$ cat src/rtl/paddle_controller_pkg.sv
// Shared VGA geometry, paddle FSM state type and the saturating position step.
// Used by both the display and control logic.
package paddle_controller_pkg;

    localparam int V_VISIBLE_AREA = 480;
    localparam int PADDLE_WIDTH   = 10;
    localparam int PADDLE_HEIGHT  = 50;
    localparam int Y_MAX          = V_VISIBLE_AREA - PADDLE_HEIGHT;

    typedef enum logic [1:0] {
        IDLE      = 2'd0,
        MOVE_UP   = 2'd1,
        MOVE_DOWN = 2'd2
    } state_t;

    // 10-bit arithmetic so neither direction can wrap before the clamp.
    function automatic logic [8:0] step_y(input logic [8:0] y,
                                          input logic [3:0] spd,
                                          input logic       up);
        logic [9:0] y10;
        logic [9:0] s10;
        logic [9:0] sum;
        logic [8:0] res;
        y10 = {1'b0, y};
        s10 = {6'd0, spd};
        sum = y10 + s10;
        if (up)
            res = (y10 >= s10) ? y[8:0] - {5'd0, spd} : 9'd0;
        else
            res = (sum > 10'(Y_MAX)) ? 9'(Y_MAX) : sum[8:0];
        return res;
    endfunction

endpackage

$ cat src/rtl/debounce.sv
// Two-flop synchroniser followed by a stable-level counter; the output follows
// the input only after it has differed for p_CYCLES consecutive cycles.
module debounce #(
    parameter int p_CYCLES = 250000
) (
    input  logic clk,
    input  logic rst_n,
    input  logic raw,
    output logic level
);

    localparam int CW = $clog2(p_CYCLES + 1);

    logic [1:0]    sync;
    logic [CW-1:0] cnt;

    always_ff @(posedge clk or negedge rst_n) begin
        if (!rst_n) begin
            sync  <= 2'b00;
            cnt   <= '0;
            level <= 1'b0;
        end else begin
            sync <= {sync[0], raw};
            if (sync[1] == level) begin
                cnt <= '0;
            end else if (cnt == CW'(p_CYCLES - 1)) begin
                level <= sync[1];
                cnt   <= '0;
            end else begin
                cnt <= cnt + 1'b1;
            end
        end
    end

endmodule

$ cat src/rtl/paddle_controller.sv
// Paddle position controller: debounced buttons drive an IDLE/MOVE_UP/MOVE_DOWN
// FSM stepped once per frame. Define PADDLE_ACCEL_EN for speed ramping.
module paddle_controller
    import paddle_controller_pkg::*;
#(
    parameter int p_START_Y         = 200,
    parameter int p_DEBOUNCE_CYCLES = 250000,
    parameter int p_MAX_SPEED       = 8,
    parameter int p_RAMP_FRAMES     = 4
) (
    input  logic       i_Clk,
    input  logic       i_Rst_L,
    input  logic       i_VBlank,
    input  logic       i_Up,
    input  logic       i_Down,
    output logic [8:0] o_Y,
    output logic [3:0] o_Speed,
    output logic       o_Moving
);

    logic   up_db;
    logic   down_db;
    logic   vblank_d;
    logic   frame_tick;
    state_t state;
    state_t state_next;
    logic [3:0] spd_next;

    debounce #(.p_CYCLES(p_DEBOUNCE_CYCLES)) u_up_db (
        .clk   (i_Clk),
        .rst_n (i_Rst_L),
        .raw   (i_Up),
        .level (up_db)
    );

    debounce #(.p_CYCLES(p_DEBOUNCE_CYCLES)) u_down_db (
        .clk   (i_Clk),
        .rst_n (i_Rst_L),
        .raw   (i_Down),
        .level (down_db)
    );

    always_ff @(posedge i_Clk or negedge i_Rst_L) begin
        if (!i_Rst_L) begin
            vblank_d   <= 1'b0;
            frame_tick <= 1'b0;
        end else begin
            vblank_d   <= i_VBlank;
            frame_tick <= i_VBlank & ~vblank_d;
        end
    end

    always_comb begin
        state_next = IDLE;
        if (up_db && !down_db)
            state_next = MOVE_UP;
        else if (down_db && !up_db)
            state_next = MOVE_DOWN;
    end

`ifdef PADDLE_ACCEL_EN
    localparam int RAMP_W = (p_RAMP_FRAMES > 1) ? $clog2(p_RAMP_FRAMES) : 1;

    logic [RAMP_W-1:0] ramp;
    logic [RAMP_W-1:0] ramp_next;

    // Ramp counts frames spent at the current speed within one MOVE state.
    always_comb begin
        spd_next  = o_Speed;
        ramp_next = ramp;
        if (state_next == IDLE) begin
            spd_next  = 4'd0;
            ramp_next = '0;
        end else if (state_next != state) begin
            spd_next  = 4'd1;
            ramp_next = '0;
        end else if (ramp == RAMP_W'(p_RAMP_FRAMES - 1)) begin
            ramp_next = '0;
            if (o_Speed < 4'(p_MAX_SPEED))
                spd_next = o_Speed + 4'd1;
        end else begin
            ramp_next = ramp + 1'b1;
        end
    end

    always_ff @(posedge i_Clk or negedge i_Rst_L) begin
        if (!i_Rst_L)
            ramp <= '0;
        else if (frame_tick)
            ramp <= ramp_next;
    end
`else
    always_comb begin
        spd_next = (state_next == IDLE) ? 4'd0 : 4'd1;
    end
`endif

    always_ff @(posedge i_Clk or negedge i_Rst_L) begin
        if (!i_Rst_L) begin
            state    <= IDLE;
            o_Y      <= 9'(p_START_Y);
            o_Speed  <= 4'd0;
            o_Moving <= 1'b0;
        end else if (frame_tick) begin
            state    <= state_next;
            o_Speed  <= spd_next;
            o_Moving <= (state_next != IDLE);
            if (state_next != IDLE)
                o_Y <= step_y(o_Y, spd_next, state_next == MOVE_UP);
        end
    end

endmodule

$ cat config.mk
export PLATFORM = ihp-sg13g2
export DESIGN_NAME = paddle_controller
export DESIGN_NICKNAME = d
export VERILOG_FILES = /design/src/rtl/paddle_controller_pkg.sv /design/src/rtl/debounce.sv /design/src/rtl/paddle_controller.sv
export SDC_FILE = /design/constraint.sdc
export NUM_CORES = 1
export LEC_CHECK = 0
export BUFFER_PORTS_ARGS = -buffer_cell sg13g2_buf_2
export CAP_MARGIN = 0
export CORE_MARGIN = 24
export CORE_UTILIZATION = 49
export CTS_CLUSTER_DIAMETER = 100
export DETAILED_ROUTE_END_ITERATION = 10
export PLACE_DENSITY = 0.69
export RECOVER_POWER = 50
export SYNTH_ARGS = -nofsm -noshare
export SYNTH_HDL_FRONTEND = slang
export SYNTH_SLANG_ARGS = --single-unit
export TNS_END_PERCENT = 100
$ cat constraint.sdc
create_clock -name i_Clk -period 2.8 [get_ports i_Clk]
set_input_delay 0.56 -clock i_Clk [delete_from_list [all_inputs] [get_ports i_Clk]]
set_output_delay 0.56 -clock i_Clk [all_outputs]
set_load 0.02 [all_outputs]
==> impl_summary.log, run 1 <==
INFO  metric viasPerCell = 6.42
INFO  metric power.leakage = 308 nW
INFO  metric synthDominantAreaCellType = sg13g2_dfrbpq_1
INFO  metric fillers = 557
INFO  metric synth_top_cells_by_area = sg13g2_dfrbpq_1 (52%), sg13g2_xnor2_1 (6.9%), sg13g2_nor2_1 (6.3%)
INFO  metric syn2layout_area_growth = 5.66%
INFO  metric mappedNetlistArea = 0.00506 sq mm
INFO  metric multi_input_area = 0.00222 sq mm
INFO  metric ctsHtreeMaxLevel = 3
INFO  metric p_comb_frac = 0.021
INFO  metric core.rowCount = 26
INFO  metric gr-total-overflow = 0
INFO  metric synth_top_area_frac = 0.523
INFO  metric gpl.final_weighted_congestion = 0.459
INFO  metric num_vias = 2,113
INFO  metric vdd_drop_max = 0.00263 V
INFO  metric dpl.cell_count = 318
INFO  metric cts_tree = done
INFO  metric ys.warnings.count = 1
INFO  metric die_width = 150 um
INFO  metric slew_headroom = 0.852
INFO  metric max_fanout_violation_count = 0
INFO  metric numCtsBuffers = 9
INFO  metric cp_max_fo = 8
INFO  metric proportion_of_synthesized_chip_area_in_sequential_cells = 0.523
INFO  metric preCtsSetupSlack = 1.38 ns
INFO  metric report.final.hold_viol_count = 0
INFO  metric worst_skew_pair.late_latency = 0.23 ns
INFO  metric numPortBuffers = 15
INFO  metric cts.path.max_buffers = 2
INFO  metric maximum_number_of_pins_on_one_net_before_global_route_repair = 9
INFO  metric postSynthCellCount = 299
INFO  metric power.density_cell_area = 255 mW/mm^2
INFO  metric crit_path_start_kind = register
INFO  metric fin_setup_tns = 0 ns
INFO  metric postCtsSetupRepairBufs = 0
INFO  metric average_detailed_routed_wire_length_per_instance = 22.2 um
INFO  metric seq_power_share = 0.772
INFO  metric firstDrtPassIters = 4
INFO  metric holdBufCountCts = 0
INFO  metric p_clk_frac = 0.207
INFO  metric timing.final.crit_period = 1.43 ns
INFO  metric wirelength = 7.30 mm
INFO  metric final.setup_skew = 0.00689 ns
INFO  metric final_critical_path_setup_slack = 1.37 ns
INFO  metric wire_length_of_the_first_global_routing_pass = 12.4 mm
INFO  metric ys_ff_latch = 54
INFO  metric design.core.area = 0.00995 sq mm
INFO  metric setup_viol = 0
INFO  metric root_buffer = sg13g2_buf_4
INFO  metric antenna_cells_inserted = 0
INFO  metric worst-slew-pin-transition = 0.371 ns
INFO  metric fp.dieArea = 0.0224 sq mm
INFO  metric achievable-frequency = 697 MHz
INFO  metric hpwl = 5.42 mm
INFO  metric critPathArrivalTime = 1.54 ns
INFO  metric avgSynthCellArea = 16.9 sq um
INFO  metric number_of_cells_in_the_finished_layout_apart_from_fillers = 329
INFO  metric drtAntennaViolNets = 0
INFO  metric finalNetCount = 334
INFO  metric final.period_utilization = 0.512
INFO  metric dr.first_iter.drc_count = 137
INFO  metric sequential_cell_area = 0.00265 sq mm
INFO  metric utilization = 0.537
INFO  metric grt_antenna_before_repair = 0
INFO  metric unrepaired_setup_endpoints_after_global_routing = false
INFO  metric whs = 0.194 ns
INFO  metric cts.repair.resized = 0
INFO  metric cts.reportedPaths.clkPinSlew = 0.05 ns
INFO  metric crit_type = reg -> reg
INFO  metric worst_hold_path_type = reg -> reg
INFO  metric floorplan.io_pins = 19
INFO  metric post_synth_num_cell_types = 32
INFO  metric timing.critical_path.to_type = register
INFO  metric drv_slew = 0
INFO  metric p_int = 0.00118 W
INFO  metric max_cap_viol_count = 0
INFO  metric p_sw = 0.000187 W
INFO  metric starting_density_of_the_core = 0.509
INFO  metric clock_sinks = 54
INFO  metric ys.flop_type = sg13g2_dfrbpq_1
INFO  metric via_count_of_the_first_global_routing_pass = 2,108
INFO  metric gr-usage-all-layers = 0.0478
INFO  metric n_tap_cell = 0
INFO  metric run_status = finished, final reports clean
INFO  metric fraction_of_final_layout_cells_sized_beyond_drive_strength_1 = 0.0912
INFO  metric fp.dieH = 150 um
INFO  metric worst_ep_required_time = 2.91 ns
INFO  metric switching_share_of_power = 0.137
INFO  metric ys_top_cells_by_count = sg13g2_dfrbpq_1 (54), sg13g2_nor2_1 (44), sg13g2_nand2_1 (25)
INFO  metric synth.most_common_cell = sg13g2_dfrbpq_1
INFO  metric route.detailed.drc = 0
[cells by family after synthesis]
family / Yosys count / share of synthesized area
other cells: 1 / 0.00143
compound gates: 30 / 0.0606
buf+inv: 28 / 0.0376
mux: 2 / 0.00717
xor+xnor: 37 / 0.106
simple gates: 147 / 0.265
flops: 54 / 0.523
[per-stage QoR]
step	total power (W)	instance area (sq um)
final	0.00136	5350
after floorplan	0.00108	5080
after global routing	0.00141	5350
after detailed placement	0.00110	5210
after global placement	0.00110	5210
after CTS	0.00138	5350
[flip-flops by register name (all words and copies together) (netlist names)]
name	cells
o_Moving	1
u_up_db.level	1
u_down_db.cnt	18
u_down_db.sync	2
frame_tick	1
u_up_db.cnt	18
o_Y	9
u_down_db.level	1
vblank_d	1
u_up_db.sync	2
[final cells by class]
class / instances / share of cell area
multi-input cells: 216 / 0.415
clock buffers: 9 / 0.0244
inverters: 16 / 0.0163
repair buffers: 29 / 0.0438
tie cells: 3 / 0.00407
clock inverters: 2 / 0.00204
flip-flops and latches: 54 / 0.495
[worst max-delay path, stage by stage (launching register included)]
cell,delay (ns)
sg13g2_dfrbpq_1,0.26
sg13g2_inv_1,0.08
sg13g2_nor4_1,0.35
sg13g2_a21oi_1,0.29
sg13g2_nand3_1,0.11
sg13g2_nand4_1,0.12
sg13g2_a22oi_1,0.09
[cells in the final DEF (no fill, tap or decap)]
cell type        count
sg13g2_a221oi_1      2
sg13g2_nor3_2        2
sg13g2_mux2_1        2
sg13g2_o21ai_1      15
sg13g2_nor3_1        7
sg13g2_and2_1        5
sg13g2_nand2b_1      4
sg13g2_nor2b_2       1
sg13g2_xor2_1       13
sg13g2_or3_1         2
sg13g2_and4_2        1
sg13g2_nand2_1      25
sg13g2_tielo         3
sg13g2_buf_1        16
sg13g2_a21oi_1       5
sg13g2_nor2b_1       7
sg13g2_xnor2_1      24
sg13g2_nand3b_1      1
sg13g2_nand4_1       7
sg13g2_buf_4         9
sg13g2_nor2_1       44
sg13g2_nor2_2        2
sg13g2_or2_1         3
sg13g2_nor4_2        2
sg13g2_nor4_1       14
sg13g2_and4_1        5
sg13g2_a22oi_1       3
sg13g2_inv_1        18
sg13g2_nand3_1      15
sg13g2_buf_2        13
sg13g2_a21o_1        5
sg13g2_dfrbpq_1     54
[routing by layer]
layer	global-route usage	vias up	wire (um)
Metal2	0.117	959	3720
Metal5	0	-	0
Metal1	-	1112	-
Metal3	0.0783	42	3400
Metal4	0	0	172
[worst paths after layout]
| kind | cells after the start | from | to | slack (ns) |
|---|---|---|---|---|
| min in group asynchronous | 1 | i_Rst_L | u_down_db.cnt[12] | 0.64 |
| max in group asynchronous | 3 | i_Rst_L | u_down_db.sync[1] | 1.64 |
| max reg2reg | 6 | o_Y[6] | o_Y[3] | 1.37 |
| min | 0 | u_up_db.sync[0] | u_up_db.sync[1] | 0.19 |
| max | 6 | o_Y[6] | o_Y[3] | 1.37 |
| min reg2reg | 0 | u_up_db.sync[0] | u_up_db.sync[1] | 0.19 |
[power groups by stage]
stage	clock network, W	logic [W]	registers [W]
finish	0.000282	0.0000280	0.00105
CTS	0.000293	0.0000289	0.00105
global route	0.000324	0.0000322	0.00105
floorplan	0	0.0000136	0.00107
global placement	0	0.0000282	0.00107
detailed placement	0	0.0000287	0.00107
Power figures use the tool's default switching activity.
==> run 2: changes to the inputs <==
--- a/config.mk
+++ b/config.mk
@@ -11,7 +11,7 @@
 export CORE_UTILIZATION = 49
 export CTS_CLUSTER_DIAMETER = 100
 export DETAILED_ROUTE_END_ITERATION = 10
-export PLACE_DENSITY = 0.69
+export PLACE_DENSITY = 0.71
 export RECOVER_POWER = 50
 export SYNTH_ARGS = -nofsm -noshare
 export SYNTH_HDL_FRONTEND = slang
==> constraint.sdc (replaced) <==
create_clock -name i_Clk -period 1.2 [get_ports i_Clk]
set_input_delay 0.24 -clock i_Clk [delete_from_list [all_inputs] [get_ports i_Clk]]
set_output_delay 0.24 -clock i_Clk [all_outputs]
set_load 0.02 [all_outputs]
==> impl_summary.log, run 2 (synthesis results as in run 1) <==
INFO  metric report.final.hold_viol_count = 0
INFO  metric finalPower = 0.00325 W
INFO  metric num_vias = 2,357
INFO  metric firstDrtPassIters = 4
INFO  metric sequential_cell_area = 0.00266 sq mm
INFO  metric cts.path.max_buffers = 2
INFO  metric design.core.area = 0.00995 sq mm
INFO  metric route.detailed.drc = 0
INFO  metric numCtsBuffers = 9
INFO  metric reg2reg_from = o_Y[6]
INFO  metric fp.dieArea = 0.0224 sq mm
INFO  metric numPortBuffers = 15
INFO  metric fillers = 534
INFO  metric dpl.cell_count = 359
INFO  metric final.period_utilization = 1.02
INFO  metric fp.dieH = 150 um
INFO  metric via_count_of_the_first_global_routing_pass = 2,382
INFO  metric timing.final.crit_period = 1.23 ns
INFO  metric rrSetupSlack = -0.03 ns
INFO  metric metal4_length = 332 um
INFO  metric gr-total-overflow = 0
INFO  metric cts.reportedPaths.clkPinSlew = 0.06 ns
INFO  metric r2r_end = o_Y[1]
INFO  metric gpl.final_weighted_congestion = 0.461
INFO  metric hold_path_startpoint = i_Down
INFO  metric crit_path_start_kind = register
INFO  metric cp_max_fo = 7
INFO  metric crit_type = reg -> reg
INFO  metric worst_ep_required_time = 1.33 ns
INFO  metric n_tap_cell = 0
INFO  metric most_frequent_cells_in_the_layout = sg13g2_buf_1 (67), sg13g2_dfrbpq_1 (44), sg13g2_nor2_1 (42)
INFO  metric unrepaired_setup_endpoints_after_global_routing = true
INFO  metric most_common_cell_after_layout_fill_and_taps_aside = sg13g2_buf_1
INFO  metric drtAntennaViolNets = 0
INFO  metric setup_viol = 2
INFO  metric dr.first_iter.drc_count = 121
INFO  metric die_width = 150 um
INFO  metric viasPerCell = 6.04
INFO  metric hpwl = 6.21 mm
INFO  metric starting_density_of_the_core = 0.509
INFO  metric final_critical_path_setup_slack = -0.0286 ns
INFO  metric biggestRegsByFlops = u_down_db.cnt x18, u_up_db.cnt x18, o_Y x9
INFO  metric power.leakage = 274 nW
INFO  metric r2r_cells = 7
INFO  metric wire_length_of_the_first_global_routing_pass = 14.0 mm
INFO  metric multi_input_area = 0.00231 sq mm
INFO  metric critPathArrivalTime = 1.36 ns
INFO  metric timing.hold.worst_endpoint = u_down_db.sync[0]
INFO  metric average_detailed_routed_wire_length_per_instance = 21.5 um
INFO  metric hold_depth = 1
INFO  metric wirelength = 8.39 mm
INFO  metric antenna_cells_inserted = 0
INFO  metric core.rowCount = 26
INFO  metric violations = negative setup slack
INFO  metric fraction_of_final_layout_cells_sized_beyond_drive_strength_1 = 0.167
INFO  metric wl_metal3 = 3.59 mm
INFO  metric gr-usage-all-layers = 0.0542
INFO  metric max_cap_viol_count = 0
INFO  metric final.setup_skew = 0.0124 ns
INFO  metric maximum_number_of_pins_on_one_net_before_global_route_repair = 9
INFO  metric root_buffer = sg13g2_buf_4
INFO  metric holdBufCountCts = 0
INFO  metric achievable-frequency = 814 MHz
INFO  metric ctsHtreeMaxLevel = 3
INFO  metric timing.critical_path.to_type = register
INFO  metric vdd_drop_max = 0.00504 V
INFO  metric finalNetCount = 390
INFO  metric worst_hold_path_type = in -> reg
INFO  metric max_fanout_violation_count = 0
INFO  metric syn2layout_area_growth = 17.5%
INFO  metric power.density_cell_area = 546 mW/mm^2
INFO  metric number_of_cells_in_the_finished_layout_apart_from_fillers = 390
INFO  metric worst-slew-pin-transition = 0.231 ns
INFO  metric grt_antenna_before_repair = 0
INFO  metric drv_slew = 0
INFO  metric utilization = 0.598
INFO  metric worst_skew_pair.late_latency = 0.24 ns
INFO  metric cts_tree = done
INFO  metric metal2_routed_length = 4.44 mm
INFO  metric slew_headroom = 0.908
INFO  metric clock_sinks = 54
INFO  metric run_status = finished, violations left
INFO  metric floorplan.io_pins = 19
INFO  metric preCtsSetupSlack = -0.00596 ns
INFO  metric routed.top_layer = Metal5
run 2: cell types whose count changed in the layout (fill, tap and decap cells not counted), sizes merged:
cell  delta
buf     +61
run 2: timing repair:
action	4_1_cts	5_1_grt
pin swaps	3	14
setup endpoints to repair	3	27
setup buffers	4	12
endpoints found under the hold margin	0	0
gates resized for setup	0	29
run 2: layout make-up:
| cell class | instances | share of cell area |
|---|---|---|
| Clock inverter | 2 | 0.00183 |
| Multi-Input combinational cell | 216 | 0.388 |
| Clock buffer | 14 | 0.0281 |
| Timing Repair Buffer | 85 | 0.116 |
| Sequential cell | 54 | 0.448 |
| Tie cell | 3 | 0.00366 |
| Inverter | 16 | 0.0146 |
run 2: report_power, final:
group	switching (W)	total [W]	internal (W)
clock network	0.000386	0.000715	0.000328
registers	0.0000105	0.00246	0.00245
logic	0.0000529	0.0000787	0.0000257
total	0.000449	0.00325	0.00280
run 2: per-layer routing:
metal	global-route usage	up-vias
Metal5	0	-
Metal4	0	2
Metal3	0.0829	60
Metal2	0.141	1062
Metal1	-	1233
run 2: worst max-delay path, stage by stage, from the launching register on:
cell and delay, ns:
sg13g2_dfrbpq_1 0.19, sg13g2_buf_1 0.14, sg13g2_and2_1 0.12, sg13g2_o21ai_1 0.11, sg13g2_buf_1 0.11, sg13g2_a221oi_1 0.21, sg13g2_nand2_1 0.12, sg13g2_a21o_1 0.13
run 2: metrics by stage:
step	area, sq um	hold slack (ns)	setup TNS [ns]
finish	5950	0.0918	-0.0299
floorplan	5110	0.184	-0.106
global route	5950	0.0547	-0.577
global placement	5540	0.184	0
detailed placement	5540	0.184	-0.00596
CTS	5760	0.0778	0
run 2: how the worst max path moves through the flow:
stage,start,end,cells past startpoint
floorplan,o_Y[0],o_Y[7],7
global placement,o_Y[2],o_Y[5],7
detailed placement,o_Y[2],o_Y[5],7
CTS,u_down_db.cnt[3],u_down_db.cnt[10],8
global route,u_down_db.cnt[3],u_down_db.cnt[13],7
finish,o_Y[6],o_Y[1],7
